**config.mk**
```make
export PLATFORM = asap7
export DESIGN_NAME = ifu_fetch_resp
export DESIGN_NICKNAME = d
export VERILOG_FILES = /design/src/rtl/ifu_fetch_resp.sv
export SDC_FILE = /design/constraint.sdc
export NUM_CORES = 1
export LEC_CHECK = 0
export BUFFER_PORTS_ARGS = -buffer_cell BUFx4_ASAP7_75t_R
export CORE_MARGIN = 0.5
export CORE_UTILIZATION = 40
export CORNER = WC
export CTS_BUF_LIST = BUFx8_ASAP7_75t_R
export DETAILED_ROUTE_END_ITERATION = 7
export GPL_TIMING_DRIVEN = 0
export PLACE_DENSITY_LB_ADDON = 0.2
export SYNTH_ARGS = -nofsm -noshare
export SYNTH_HDL_FRONTEND = slang
export SYNTH_SLANG_ARGS = --single-unit
```
**constraint.sdc**
```tcl
# times in ps, capacitances in fF
create_clock -name clk -period 1850 [get_ports clk]
set_input_delay 370 -clock clk [delete_from_list [all_inputs] [get_ports clk]]
set_output_delay 370 -clock clk [all_outputs]
set_load 5 [all_outputs]
```
**src/rtl/ifu_fetch_resp.sv**
```systemverilog
// Instruction fetch responder: PC fetch requests -> instruction memory bus -> response FIFO to decode.
// Define IFU_PERF_CNT_EN to add the perf_fetch_cnt / perf_stall_cnt outputs.
module ifu_fetch_resp #(
    parameter int ADDR_W     = 32,
    parameter int DATA_W     = 32,
    parameter int FIFO_DEPTH = 2
) (
    input  logic              clk,
    input  logic              rst,
    input  logic              req_valid,
    output logic              req_ready,
    input  logic [ADDR_W-1:0] req_addr,
    input  logic              flush,
    output logic              mem_req,
    output logic [ADDR_W-1:0] mem_addr,
    input  logic              mem_gnt,
    input  logic              mem_rvalid,
    input  logic [DATA_W-1:0] mem_rdata,
    output logic              rsp_valid,
    input  logic              rsp_ready,
    output logic [ADDR_W-1:0] rsp_addr,
    output logic [DATA_W-1:0] rsp_inst,
    output logic              rsp_err
`ifdef IFU_PERF_CNT_EN
    ,
    output logic [31:0]       perf_fetch_cnt,
    output logic [31:0]       perf_stall_cnt
`endif
);

    localparam int PTR_W = (FIFO_DEPTH > 1) ? $clog2(FIFO_DEPTH) : 1;
    localparam int CNT_W = PTR_W + 1;
    localparam logic [CNT_W-1:0] DEPTH_C = CNT_W'(FIFO_DEPTH);

    typedef enum logic [1:0] {
        ST_IDLE = 2'd0,
        ST_REQ  = 2'd1,
        ST_WAIT = 2'd2,
        ST_DROP = 2'd3
    } state_e;

    state_e            state_r;
    state_e            state_next_s;
    logic              drop_r;
    logic              mem_req_r;
    logic [ADDR_W-1:0] mem_addr_r;

    logic [ADDR_W-1:0]     fifo_addr_r [FIFO_DEPTH];
    logic [DATA_W-1:0]     fifo_inst_r [FIFO_DEPTH];
    logic [FIFO_DEPTH-1:0] fifo_err_r;
    logic [PTR_W-1:0]      wr_ptr_r;
    logic [PTR_W-1:0]      rd_ptr_r;
    logic [CNT_W-1:0]      count_r;

    logic              req_ready_s;
    logic              accept_s;
    logic              misalign_s;
    logic              launch_s;
    logic              fetch_done_s;
    logic              push_s;
    logic              pop_s;
    logic              rsp_valid_s;
    logic [ADDR_W-1:0] push_addr_s;
    logic [DATA_W-1:0] push_inst_s;
    logic              push_err_s;

    // State register; drop_r remembers a flush seen while the request is still awaiting grant
    always_ff @(posedge clk or posedge rst) begin
        if (rst) begin
            state_r <= ST_IDLE;
            drop_r  <= 1'b0;
        end else begin
            state_r <= state_next_s;
            drop_r  <= (state_r == ST_REQ) & ~mem_gnt & (drop_r | flush);
        end
    end

    // Next-state logic
    always_comb begin
        state_next_s = state_r;
        case (state_r)
            ST_IDLE: begin
                if (launch_s) state_next_s = ST_REQ;
                else          state_next_s = ST_IDLE;
            end
            ST_REQ: begin
                if (mem_gnt) begin
                    if (drop_r | flush) state_next_s = ST_DROP;
                    else                state_next_s = ST_WAIT;
                end else begin
                    state_next_s = ST_REQ;
                end
            end
            ST_WAIT: begin
                if (mem_rvalid) state_next_s = ST_IDLE;
                else if (flush) state_next_s = ST_DROP;
                else            state_next_s = ST_WAIT;
            end
            ST_DROP: begin
                if (mem_rvalid) state_next_s = ST_IDLE;
                else            state_next_s = ST_DROP;
            end
            default: state_next_s = ST_IDLE;
        endcase
    end

    // Handshake decode; a response arriving together with flush is discarded
    always_comb begin
        rsp_valid_s  = (count_r != {CNT_W{1'b0}});
        req_ready_s  = ~rst & (state_r == ST_IDLE) & (count_r < DEPTH_C) & ~flush;
        accept_s     = req_valid & req_ready_s;
        misalign_s   = accept_s & (req_addr[1:0] != 2'b00);
        launch_s     = accept_s & (req_addr[1:0] == 2'b00);
        fetch_done_s = (state_r == ST_WAIT) & mem_rvalid & ~flush;
        push_s       = fetch_done_s | misalign_s;
        pop_s        = rsp_valid_s & rsp_ready & ~flush;
        if (misalign_s) begin
            push_addr_s = req_addr;
            push_inst_s = {DATA_W{1'b0}};
            push_err_s  = 1'b1;
        end else begin
            push_addr_s = mem_addr_r;
            push_inst_s = mem_rdata;
            push_err_s  = 1'b0;
        end
    end

    // Memory request port: raised on accept, held with a stable address until granted
    always_ff @(posedge clk or posedge rst) begin
        if (rst) begin
            mem_req_r  <= 1'b0;
            mem_addr_r <= {ADDR_W{1'b0}};
        end else if (launch_s) begin
            mem_req_r  <= 1'b1;
            mem_addr_r <= req_addr;
        end else if (mem_req_r && mem_gnt) begin
            mem_req_r  <= 1'b0;
        end
    end

    // Response FIFO storage
    always_ff @(posedge clk or posedge rst) begin
        if (rst) begin
            for (int i = 0; i < FIFO_DEPTH; i++) begin
                fifo_addr_r[i] <= {ADDR_W{1'b0}};
                fifo_inst_r[i] <= {DATA_W{1'b0}};
            end
            fifo_err_r <= {FIFO_DEPTH{1'b0}};
        end else if (push_s) begin
            fifo_addr_r[wr_ptr_r] <= push_addr_s;
            fifo_inst_r[wr_ptr_r] <= push_inst_s;
            fifo_err_r[wr_ptr_r]  <= push_err_s;
        end
    end

    // Response FIFO pointers and occupancy; flush empties it outright
    always_ff @(posedge clk or posedge rst) begin
        if (rst) begin
            wr_ptr_r <= {PTR_W{1'b0}};
            rd_ptr_r <= {PTR_W{1'b0}};
            count_r  <= {CNT_W{1'b0}};
        end else if (flush) begin
            wr_ptr_r <= {PTR_W{1'b0}};
            rd_ptr_r <= {PTR_W{1'b0}};
            count_r  <= {CNT_W{1'b0}};
        end else begin
            if (push_s) wr_ptr_r <= wr_ptr_r + PTR_W'(1'b1);
            if (pop_s)  rd_ptr_r <= rd_ptr_r + PTR_W'(1'b1);
            case ({push_s, pop_s})
                2'b10:   count_r <= count_r + CNT_W'(1'b1);
                2'b01:   count_r <= count_r - CNT_W'(1'b1);
                default: count_r <= count_r;
            endcase
        end
    end

`ifdef IFU_PERF_CNT_EN
    logic [31:0] perf_fetch_cnt_r;
    logic [31:0] perf_stall_cnt_r;

    // Performance counters, free-running and unaffected by flush
    always_ff @(posedge clk or posedge rst) begin
        if (rst) begin
            perf_fetch_cnt_r <= 32'd0;
            perf_stall_cnt_r <= 32'd0;
        end else begin
            if (push_s)             perf_fetch_cnt_r <= perf_fetch_cnt_r + 32'd1;
            if (state_r != ST_IDLE) perf_stall_cnt_r <= perf_stall_cnt_r + 32'd1;
        end
    end

    assign perf_fetch_cnt = perf_fetch_cnt_r;
    assign perf_stall_cnt = perf_stall_cnt_r;
`endif

    assign req_ready = req_ready_s;
    assign mem_req   = mem_req_r;
    assign mem_addr  = mem_addr_r;
    assign rsp_valid = rsp_valid_s;
    assign rsp_addr  = fifo_addr_r[rd_ptr_r];
    assign rsp_inst  = fifo_inst_r[rd_ptr_r];
    assign rsp_err   = fifo_err_r[rd_ptr_r];

endmodule

```
==> results.json, run 1 <==
{
  "insertion_delay_ps": 95,
  "drt_iter0_drc": 161,
  "finalHoldViolCount": 0,
  "nFillCells": 1821,
  "layout.cells.non_filler": 1480,
  "synth_cell_types": 27,
  "synthTopCellsByCount": "DFFASRHQNx1 (170), INVx1 (168), AO21x1 (149)",
  "skew_ps": 7.706,
  "min_period_ps": 1097,
  "worst_setup_path_start_kind": "primary input",
  "synth_simple_gate_area_share_pct": 15.33,
  "grt_overflow_total": 0,
  "p_comb_share_pct": 52.6,
  "syn_inst": 973,
  "synth_area_leaders": "DFFASRHQNx1 (49%), AO21x1 (9.9%), OA21x2 (7.9%)",
  "worst_hold_slack_ps": 82.83,
  "initial_core_util_pct": 40.25,
  "synth_comb_area_leader": "compound AO/OA/AOI/OAI gates",
  "clkPwrFrac_pct": 13.0,
  "ys_warn_count": 1,
  "cts_sinks": 170,
  "synth_most_common_cell": "DFFASRHQNx1",
  "fmax_mhz": 911.8,
  "status": "finished clean",
  "cts_tree": "done",
  "ff2ff_setup_slack_ps": 1310,
  "via_count": 10050,
  "cp_num_buf_inv": 6,
  "hold_buffers": 0,
  "drc_errors": 0,
  "seqPwrFrac_pct": 34.4,
  "pin_count": 171,
  "power.leakage_nw": 1661,
  "portBuffers": 169,
  "yosys.area.top_type": "DFFASRHQNx1",
  "cts_root_buffer": "BUFx8",
  "area_growth_pct": 26.03,
  "clk_pin_slew_ps": 28,
  "worstMarginPinSlew_ps": 149.0,
  "p_per_area_nw_per_um2": 2812,
  "synth_compound_area_share_pct": 25.14,
  "grt_pass1_vias": 9184,
  "critPathRequiredTime_ps": 1480,
  "async_flop_share_pct": 100.0,
  "layout.nets": 1405,
  "rsz0062_at_grt": "no",
  "synth_xor_area_share_pct": 0.1218,
  "critical_path.top_delay_family": "buffers and inverters",
  "routedWlPerCell_um": 2.167,
  "grt_pass1_wl_um": 4911,
  "first_pass_iters": 3,
  "p_int_w": 0.0002790,
  "cts_resized": 0,
  "antenna_cells": 0,
  "dp_hpwl_um": 2349,
  "p_sw_w": 0.0001862,
  "power.total_w": 0.0004668,
  "layout-drive-gt1-share_pct": 30.31,
  "crit_chain": "BUFx4 -> INVx4 -> BUFx16f -> BUFx16f -> AND4x1 -> BUFx2 -> BUFx4",
  "postCtsSetupBuffers": 0,
  "wl_um": 3207,
  "post-place-cells": 1449,
  "gp_congestion": 0.5505,
  "ys_ff_latch": 170,
  "htree_levels": 4,
  "die_w_um": 19.15,
  "slowest_stage": "BUFx16f",
  "via_per_inst": 6.790,
  "syn_area_um2": 131.7,
  "clk_path_buf_depth": 2,
  "cp-end-kind": "primary output",
  "track_usage_pct": 10.73,
  "synthFlopType": "DFFASRHQNx1",
  "setup_viol": 0,
  "synth-adder-area-share_pct": 0,
  "critPathKind": "primary input to primary output",
  "antenna_left": 0,
  "avgSynthCellArea_um2": 0.1354,
  "yosysSeqAreaShare_pct": 48.93,
  "relSlewSlack_pct": 53.45,
  "die_h_um": 19.15,
  "peakVddDrop_v": 0.0006958,
  "netlist.area_leader.share_pct": 48.93,
  "worstPathArrival_ps": 727,
  "grt_max_degree": 39,
  "swShare_pct": 39.88,
  "core_um2": 327.2,
  "die-area_um2": 366.6,
  "crit_path_max_fanout": 36,
  "critical-path-max-stage-delay_ps": 62,
  "slew_viol_final": 0,
  "maxCapViolations": 0,
  "rows": 67,
  "min_path_type": "flip-flop to flip-flop",
  "min_period_over_period_pct": 59.28,
  "cts_buffers": 17
}
-- power by group through the flow --
stage                     combinational, W  sequential, W   clock, W
after floorplan                   0.000181       0.000160          0
after global placement            0.000244       0.000164          0
after detailed placement          0.000246       0.000163          0
after CTS                         0.000247       0.000161  0.0000611
after global routing              0.000256       0.000163  0.0000634
final                             0.000246       0.000161  0.0000606
-- cell usage in the layout (no fill, tap or decap), drive strengths merged --
cell	n
AOI21	8
INV	181
AOI22	1
TIEHI	170
XNOR2	1
CKINVDC	1
AND5	1
NAND3	1
AND3	32
OR2	1
OA211	1
AO21	156
AO32	2
OA21	102
OR3	4
BUF	274
DFFASRHQN	170
AND4	68
OAI21	62
AND2	7
NAND2	101
OAI22	1
AO221	1
-- area by class of cell --
cell class                 count  area [um2]  share of cell area, %
timing repair buffer         173       18.53                  11.16
tap                          134       3.907                  2.354
buffer                        84       6.415                  3.864
clock inverter                14       1.443                 0.8695
clock buffer                  17       2.974                  1.792
tie                          170       7.436                  4.479
inverter                     168       7.392                  4.453
multi-input combinational    550       53.46                  32.21
sequential                   170       64.44                  38.82
-- flip-flops by register name, indices dropped and copies added (netlist names) --
signal / count
state_r: 2
rd_ptr_r: 1
drop_r: 1
wr_ptr_r: 1
count_r: 2
mem_addr: 32
fifo_inst_r: 64
fifo_err_r: 2
mem_req: 1
fifo_addr_r: 64
-- stage by stage --
| stage | setup slack, ps | area [um2] | setup TNS, ps | utilization (%) |
|---|---|---|---|---|
| 2_1_floorplan | 54.51 | 139.1 | 0 | - |
| 3_3_place_gp | -316.5 | 160.3 | -27552 | 48.97 |
| 3_5_place_dp | 758.4 | 161.6 | 0 | 49.38 |
| 4_1_cts | 754.3 | 166.0 | 0 | 50.73 |
| 5_1_grt | 730.9 | 166.0 | 0 | 50.73 |
| 6_report | 753.3 | 166.0 | 0 | 50.73 |
-- final timing paths --
check | start | to | cells after the start
min in group asynchronous | rst | fifo_inst_r[54]$_DFFE_PP0P_ | 2
worst max-delay path | rst | req_ready | 7
worst min register to register | drop_r$_DFF_PP0_ | drop_r$_DFF_PP0_ | 1
worst max register to register | count_r[1]$_DFFE_PP0P_ | fifo_inst_r[24]$_DFFE_PP0P_ | 8
worst min-delay path | drop_r$_DFF_PP0_ | drop_r$_DFF_PP0_ | 1
max in group asynchronous | rst | fifo_addr_r[14]$_DFFE_PP0P_ | 5
-- logic make-up after synthesis --
family / after synthesis
XOR/XNOR: 1
AND/OR/NAND/NOR: 215
flip-flops: 170
AO/OA/AOI/OAI: 334
buffers and inverters: 252
other: 1
-- worst register-to-register path, stage delays in order, from the launching register on --
cell         delay [ps]
DFFASRHQNx1          97
BUFx6f               41
AND2x4               31
AND5x2               66
AO21x2               67
BUFx6f               46
NAND2x2              46
BUFx2                71
AO21x1               44
-- routing by layer --
metal / part of all wire, % / wire length [um] / vias to the layer above / GRT usage (%)
M6: 0 / 0 / 0 / 0
M4: 9.4 / 303 / 91 / 2.551
M3: 49 / 1585 / 647 / 21.85
M2: 39 / 1252 / 5564 / 26.13
M5: 2.1 / 66 / 0 / 1.985
M7: 0 / 0 / - / 0
M1: - / - / 3747 / -
Power figures use the tool's default switching activity.
==> inputs of run 2 (changes only) <==
- clock period: 1850 -> 960 ps (I/O delays scaled with it)
==> run 2 against run 1 <==
Critical path depth shrank 1. Design area up 0.61%. Clock-buffer cell count up 1. Setup slack worse by 480 ps. Power up 94%. Global-route usage about the same. Hold slack got worse by 1.0 ps. Sequential power is 92% higher. Critical path type unchanged. Highest routed layer unchanged.
==> results.json, run 2 (synthesis gave the netlist of run 1 again) <==
{
  "pin_count": 171,
  "gp_congestion": 0.5465,
  "min_period_over_period_pct": 71.85,
  "antenna_left": 0,
  "grt_max_degree": 74,
  "worstMarginPinSlew_ps": 167.6,
  "insertion_delay_ps": 95,
  "p_comb_share_pct": 51.9,
  "p_int_w": 0.0005425,
  "skew_ps": 8.125,
  "cts_sinks": 170,
  "cp-end-kind": "primary output",
  "first_pass_iters": 4,
  "p_per_area_nw_per_um2": 5434,
  "core_um2": 327.2,
  "antenna_cells": 0,
  "status": "finished clean",
  "routedWlPerCell_um": 2.139,
  "clk_pin_slew_ps": 28,
  "clk_path_buf_depth": 2,
  "area_growth_pct": 26.80,
  "min_period_ps": 689.8,
  "portBuffers": 169,
  "rsz0062_at_grt": "no",
  "finalHoldViolCount": 0,
  "layout.cells.non_filler": 1479,
  "seqPwrFrac_pct": 34.0,
  "slew_viol_final": 0,
  "peakVddDrop_v": 0.001390,
  "die_h_um": 19.15,
  "fmax_mhz": 1450,
  "grt_overflow_total": 0,
  "cts_resized": 0,
  "rows": 67,
  "track_usage_pct": 10.70,
  "cts_tree": "done",
  "critPathKind": "primary input to primary output",
  "cp_num_buf_inv": 5,
  "power.leakage_nw": 1665,
  "worst_setup_path_start_kind": "primary input",
  "via_per_inst": 6.712,
  "critical_path.top_delay_family": "buffers and inverters",
  "hold_buffers": 0,
  "worstPathArrival_ps": 498,
  "htree_levels": 4,
  "tns_ps": 0,
  "postCtsSetupBuffers": 0,
  "crit_chain": "BUFx4 -> INVx8 -> BUFx24 -> AND4x1 -> BUFx2 -> BUFx4",
  "die-area_um2": 366.6,
  "layout-drive-gt1-share_pct": 30.41,
  "p_sw_w": 0.0003635,
  "power.total_w": 0.0009076,
  "setup_viol": 0,
  "via_count": 9927,
  "dp_hpwl_um": 2320,
  "clkPwrFrac_pct": 14.1,
  "drc_errors": 0,
  "drt_iter0_drc": 216,
  "final_cell_mix": "DFFASRHQNx1 (170), TIEHIx1 (170), BUFx4 (169), INVx1 (167), AO21x1 (149)",
  "swShare_pct": 40.05,
  "die_w_um": 19.15,
  "critPathRequiredTime_ps": 768,
  "grt_pass1_vias": 9202,
  "min_path_type": "flip-flop to flip-flop",
  "cp_common_cell": "BUFx4",
  "grt_pass1_wl_um": 4876,
  "slowest_stage": "BUFx24",
  "wl_um": 3163,
  "critical-path-max-stage-delay_ps": 66,
  "cts_buffers": 17,
  "relSlewSlack_pct": 47.63,
  "initial_core_util_pct": 40.25,
  "maxCapViolations": 0,
  "layout.nets": 1403,
  "post-place-cells": 1447,
  "nFillCells": 1825,
  "cts_root_buffer": "BUFx8",
  "crit_path_max_fanout": 54
}
-- run 2: cell count changes in the layout (fill, tap and decap cells not counted) --
| cell | change |
|---|---|
| INVx8 | +2 |
| CKINVDCx6p67 | +2 |
| INVx1 | -2 |
| INVx4 | -6 |
| INVx6 | +2 |
| CKINVDCx5p33 | +2 |
| BUFx16f | -4 |
| INVx3 | -1 |
| INVx2 | +1 |
| BUFx24 | +2 |
| BUFx8 | +1 |
-- run 2: worst paths after layout --
path / slack, ps / depth (start not counted) / start / endpoint
max: 270 / 6 / rst / req_ready
max reg2reg: 424 / 7 / state_r[1]$_DFF_PP0_ / fifo_inst_r[24]$_DFFE_PP0P_
min in group asynchronous: 122 / 2 / rst / fifo_inst_r[4]$_DFFE_PP0P_
max in group asynchronous: 623 / 4 / rst / fifo_addr_r[58]$_DFFE_PP0P_
min: 82 / 1 / drop_r$_DFF_PP0_ / drop_r$_DFF_PP0_
min reg2reg: 82 / 1 / drop_r$_DFF_PP0_ / drop_r$_DFF_PP0_
-- run 2: power by group through the flow --
| stage | Clock (W) | Combinational, W | Sequential, W |
|---|---|---|---|
| final | 0.000128 | 0.000471 | 0.000309 |
| after detailed placement | 0 | 0.000472 | 0.000313 |
| after floorplan | 0 | 0.000347 | 0.000307 |
| after global placement | 0 | 0.000469 | 0.000313 |
| after global routing | 0.000134 | 0.000492 | 0.000313 |
| after CTS | 0.000129 | 0.000474 | 0.000309 |
-- run 2: per-layer routing --
metal  vias up  global-route usage [%]  routed length [um]
M4         111                   3.109                 326
M7           -                       0                   0
M6           0                       0                   0
M3         604                   21.45                1540
M5           0                   2.297                  80
M2        5468                   25.64                1216
M1        3744                       -                   -
-- run 2: metrics by stage --
| step | hold WS (ps) | util (%) | worst slack (ps) | instance area, um2 |
|---|---|---|---|---|
| final | 81.82 | 51.04 | 270.2 | 167.0 |
| after detailed placement | 82.68 | 49.27 | 213.5 | 161.2 |
| after floorplan | 79.26 | - | 130.5 | 139.1 |
| after global routing | 85.90 | 51.04 | 259.6 | 167.0 |
| after global placement | 81.47 | 48.98 | -75.69 | 160.3 |
| after CTS | 82.28 | 51.04 | 274.0 | 167.0 |
-- run 2: cell type report --
class	instances	area, um2	area share (%)
clock buffers	18	3.149	1.886
plain buffers	84	6.415	3.841
well taps	134	3.907	2.340
clock inverters	14	2.624	1.571
multi-input cells	550	53.46	32.01
repair buffers	171	18.12	10.85
flip-flops and latches	170	64.44	38.59
inverters	168	7.450	4.461
tie cells	170	7.436	4.452
==> inputs of run 3 (changes only) <==
- clock period: 960 -> 590 ps (I/O delays scaled with it)
==> run 3 against run 2 <==
Via count is 0.67% higher. Global-route usage is essentially flat. Design area decreased by 0.62%. Critical path type is now flip-flop to primary output. First-iteration DRC count grew 7.4%. Highest routed layer unchanged. Setup slack lost 240 ps.
==> results.json, run 3 (synthesis gave the netlist of run 1 again) <==
{
  "antenna_cells": 0,
  "pin_count": 171,
  "dp_hpwl_um": 2314,
  "rows": 67,
  "routedWlPerCell_um": 2.143,
  "via_per_inst": 6.757,
  "die_w_um": 19.15,
  "skew_ps": 7.614,
  "antenna_left": 0,
  "clk_path_buf_depth": 2,
  "r2r-start": "count_r[1]$_DFFE_PP0P_",
  "grt_overflow_total": 0,
  "die-area_um2": 366.6,
  "crit_start": "rd_ptr_r$_DFFE_PP0P_",
  "setup_viol": 0,
  "drt_iter0_drc": 232,
  "worstMarginPinSlew_ps": 157.6,
  "die_h_um": 19.15,
  "via_count": 9994,
  "slew_viol_final": 0,
  "cts_resized": 1,
  "nFillCells": 1841,
  "status": "finished clean",
  "htree_levels": 4,
  "power.leakage_nw": 1662,
  "p_per_area_nw_per_um2": 8834,
  "m2_length_um": 1249,
  "critPathKind": "flip-flop to primary output",
  "grt_max_degree": 69,
  "crit_path_max_fanout": 10,
  "worst_setup_path_start_kind": "flip-flop",
  "insertion_delay_ps": 95,
  "min_period_over_period_pct": 95.68,
  "first_pass_iters": 4,
  "cts_buffers": 17,
  "layout.nets": 1403,
  "core_um2": 327.2,
  "initial_core_util_pct": 40.25,
  "dpl_cell_area_um2": 161.2,
  "cts_root_buffer": "BUFx8",
  "cts_sinks": 170,
  "wl_um": 3170,
  "final_cell_mix": "DFFASRHQNx1 (170), TIEHIx1 (170), BUFx4 (169), INVx1 (168), AO21x1 (149)",
  "cts_tree": "done",
  "hold_path_startpoint": "mem_rvalid",
  "layout-drive-gt1-share_pct": 30.33,
  "critPathRequiredTime_ps": 472,
  "m4_length_um": 305,
  "finalHoldViolCount": 0,
  "portBuffers": 169,
  "clk_pin_slew_ps": 26,
  "hold_buffers": 0,
  "worstPathArrival_ps": 446,
  "power.total_w": 0.001466,
  "grt_pass1_wl_um": 4864,
  "cp-end-kind": "primary output",
  "fmax_mhz": 1772,
  "peakVddDrop_v": 0.002051,
  "area_growth_pct": 26.01,
  "drc_errors": 0,
  "min_period_ps": 564.5,
  "postCtsSetupBuffers": 0,
  "grt_pass1_vias": 9089,
  "gp_congestion": 0.5363,
  "stdcell_area_um2": 166.0,
  "routed.top_layer": "M5",
  "relSlewSlack_pct": 50.75,
  "maxCapViolations": 0,
  "rsz0062_at_grt": "no",
  "min_path_type": "primary input to flip-flop",
  "track_usage_pct": 10.65,
  "wl_m3_um": 1536
}
[run 3: cell count changes in the layout (fill, tap and decap cells not counted), sizes merged]
cell	change
BUF	+1
INV	+3
CKINVDC	-4
[run 3: power by group]
part           leakage, nW  switching [W]  total (W)  internal, W
combinational         1170       0.000401   0.000767     0.000365
sequential             412      0.0000782   0.000503     0.000424
clock                 81.2       0.000103   0.000197    0.0000941
total                 1660       0.000582    0.00147     0.000883
[run 3: metrics by stage]
stage / TNS [ps] / hold slack, ps / cells / util (%) / worst slack [ps]
floorplan: 0 / 79.26 / 1142 / - / 5.631
global placement: -22130 / 81.50 / 1445 / 49.07 / -161.7
detailed placement: -2028 / 82.49 / 1447 / 49.27 / -30.62
CTS: 0 / 40.61 / 1479 / 50.71 / 1.757
global route: 0 / 38.36 / 1479 / 50.72 / 1.351
finish: 0 / 46.34 / 1479 / 50.72 / 25.52
[run 3: final cells by class]
| cell class | count | area [um2] | share of cell area, % |
|---|---|---|---|
| tap | 134 | 3.907 | 2.354 |
| multi-input combinational | 550 | 53.46 | 32.21 |
| tie | 170 | 7.436 | 4.480 |
| inverter | 168 | 7.450 | 4.489 |
| clock buffer | 19 | 3.324 | 2.003 |
| timing repair buffer | 171 | 18.12 | 10.92 |
| buffer | 84 | 6.474 | 3.900 |
| clock inverter | 13 | 1.356 | 0.8169 |
| sequential | 170 | 64.44 | 38.83 |
[run 3: worst max-delay path, cell delays in order, from the launching register on]
cell and delay (ps):
DFFASRHQNx1 86, BUFx2 44, BUFx2 54, BUFx3 59
NAND2x1 29, OA21x2 36, BUFx4 43
[run 3: final timing paths]
kind	endpoint	slack, ps	cells after the start
hold / removal	state_r[1]$_DFF_PP0_	46	2
min in group asynchronous	fifo_inst_r[8]$_DFFE_PP0P_	60	2
setup / recovery	rsp_inst[28]	26	6
hold reg to reg	drop_r$_DFF_PP0_	82	1
setup reg to reg	fifo_inst_r[26]$_DFFE_PP0P_	54	8
max in group asynchronous	mem_addr[24]$_DFFE_PP0P_	364	3
[run 3: routing by layer]
metal,vias to the layer above,track usage (%)
M3,618,21.14
M1,3744,-
M2,5525,26.22
M6,0,0
M4,107,2.712
M7,-,0
M5,0,2.219
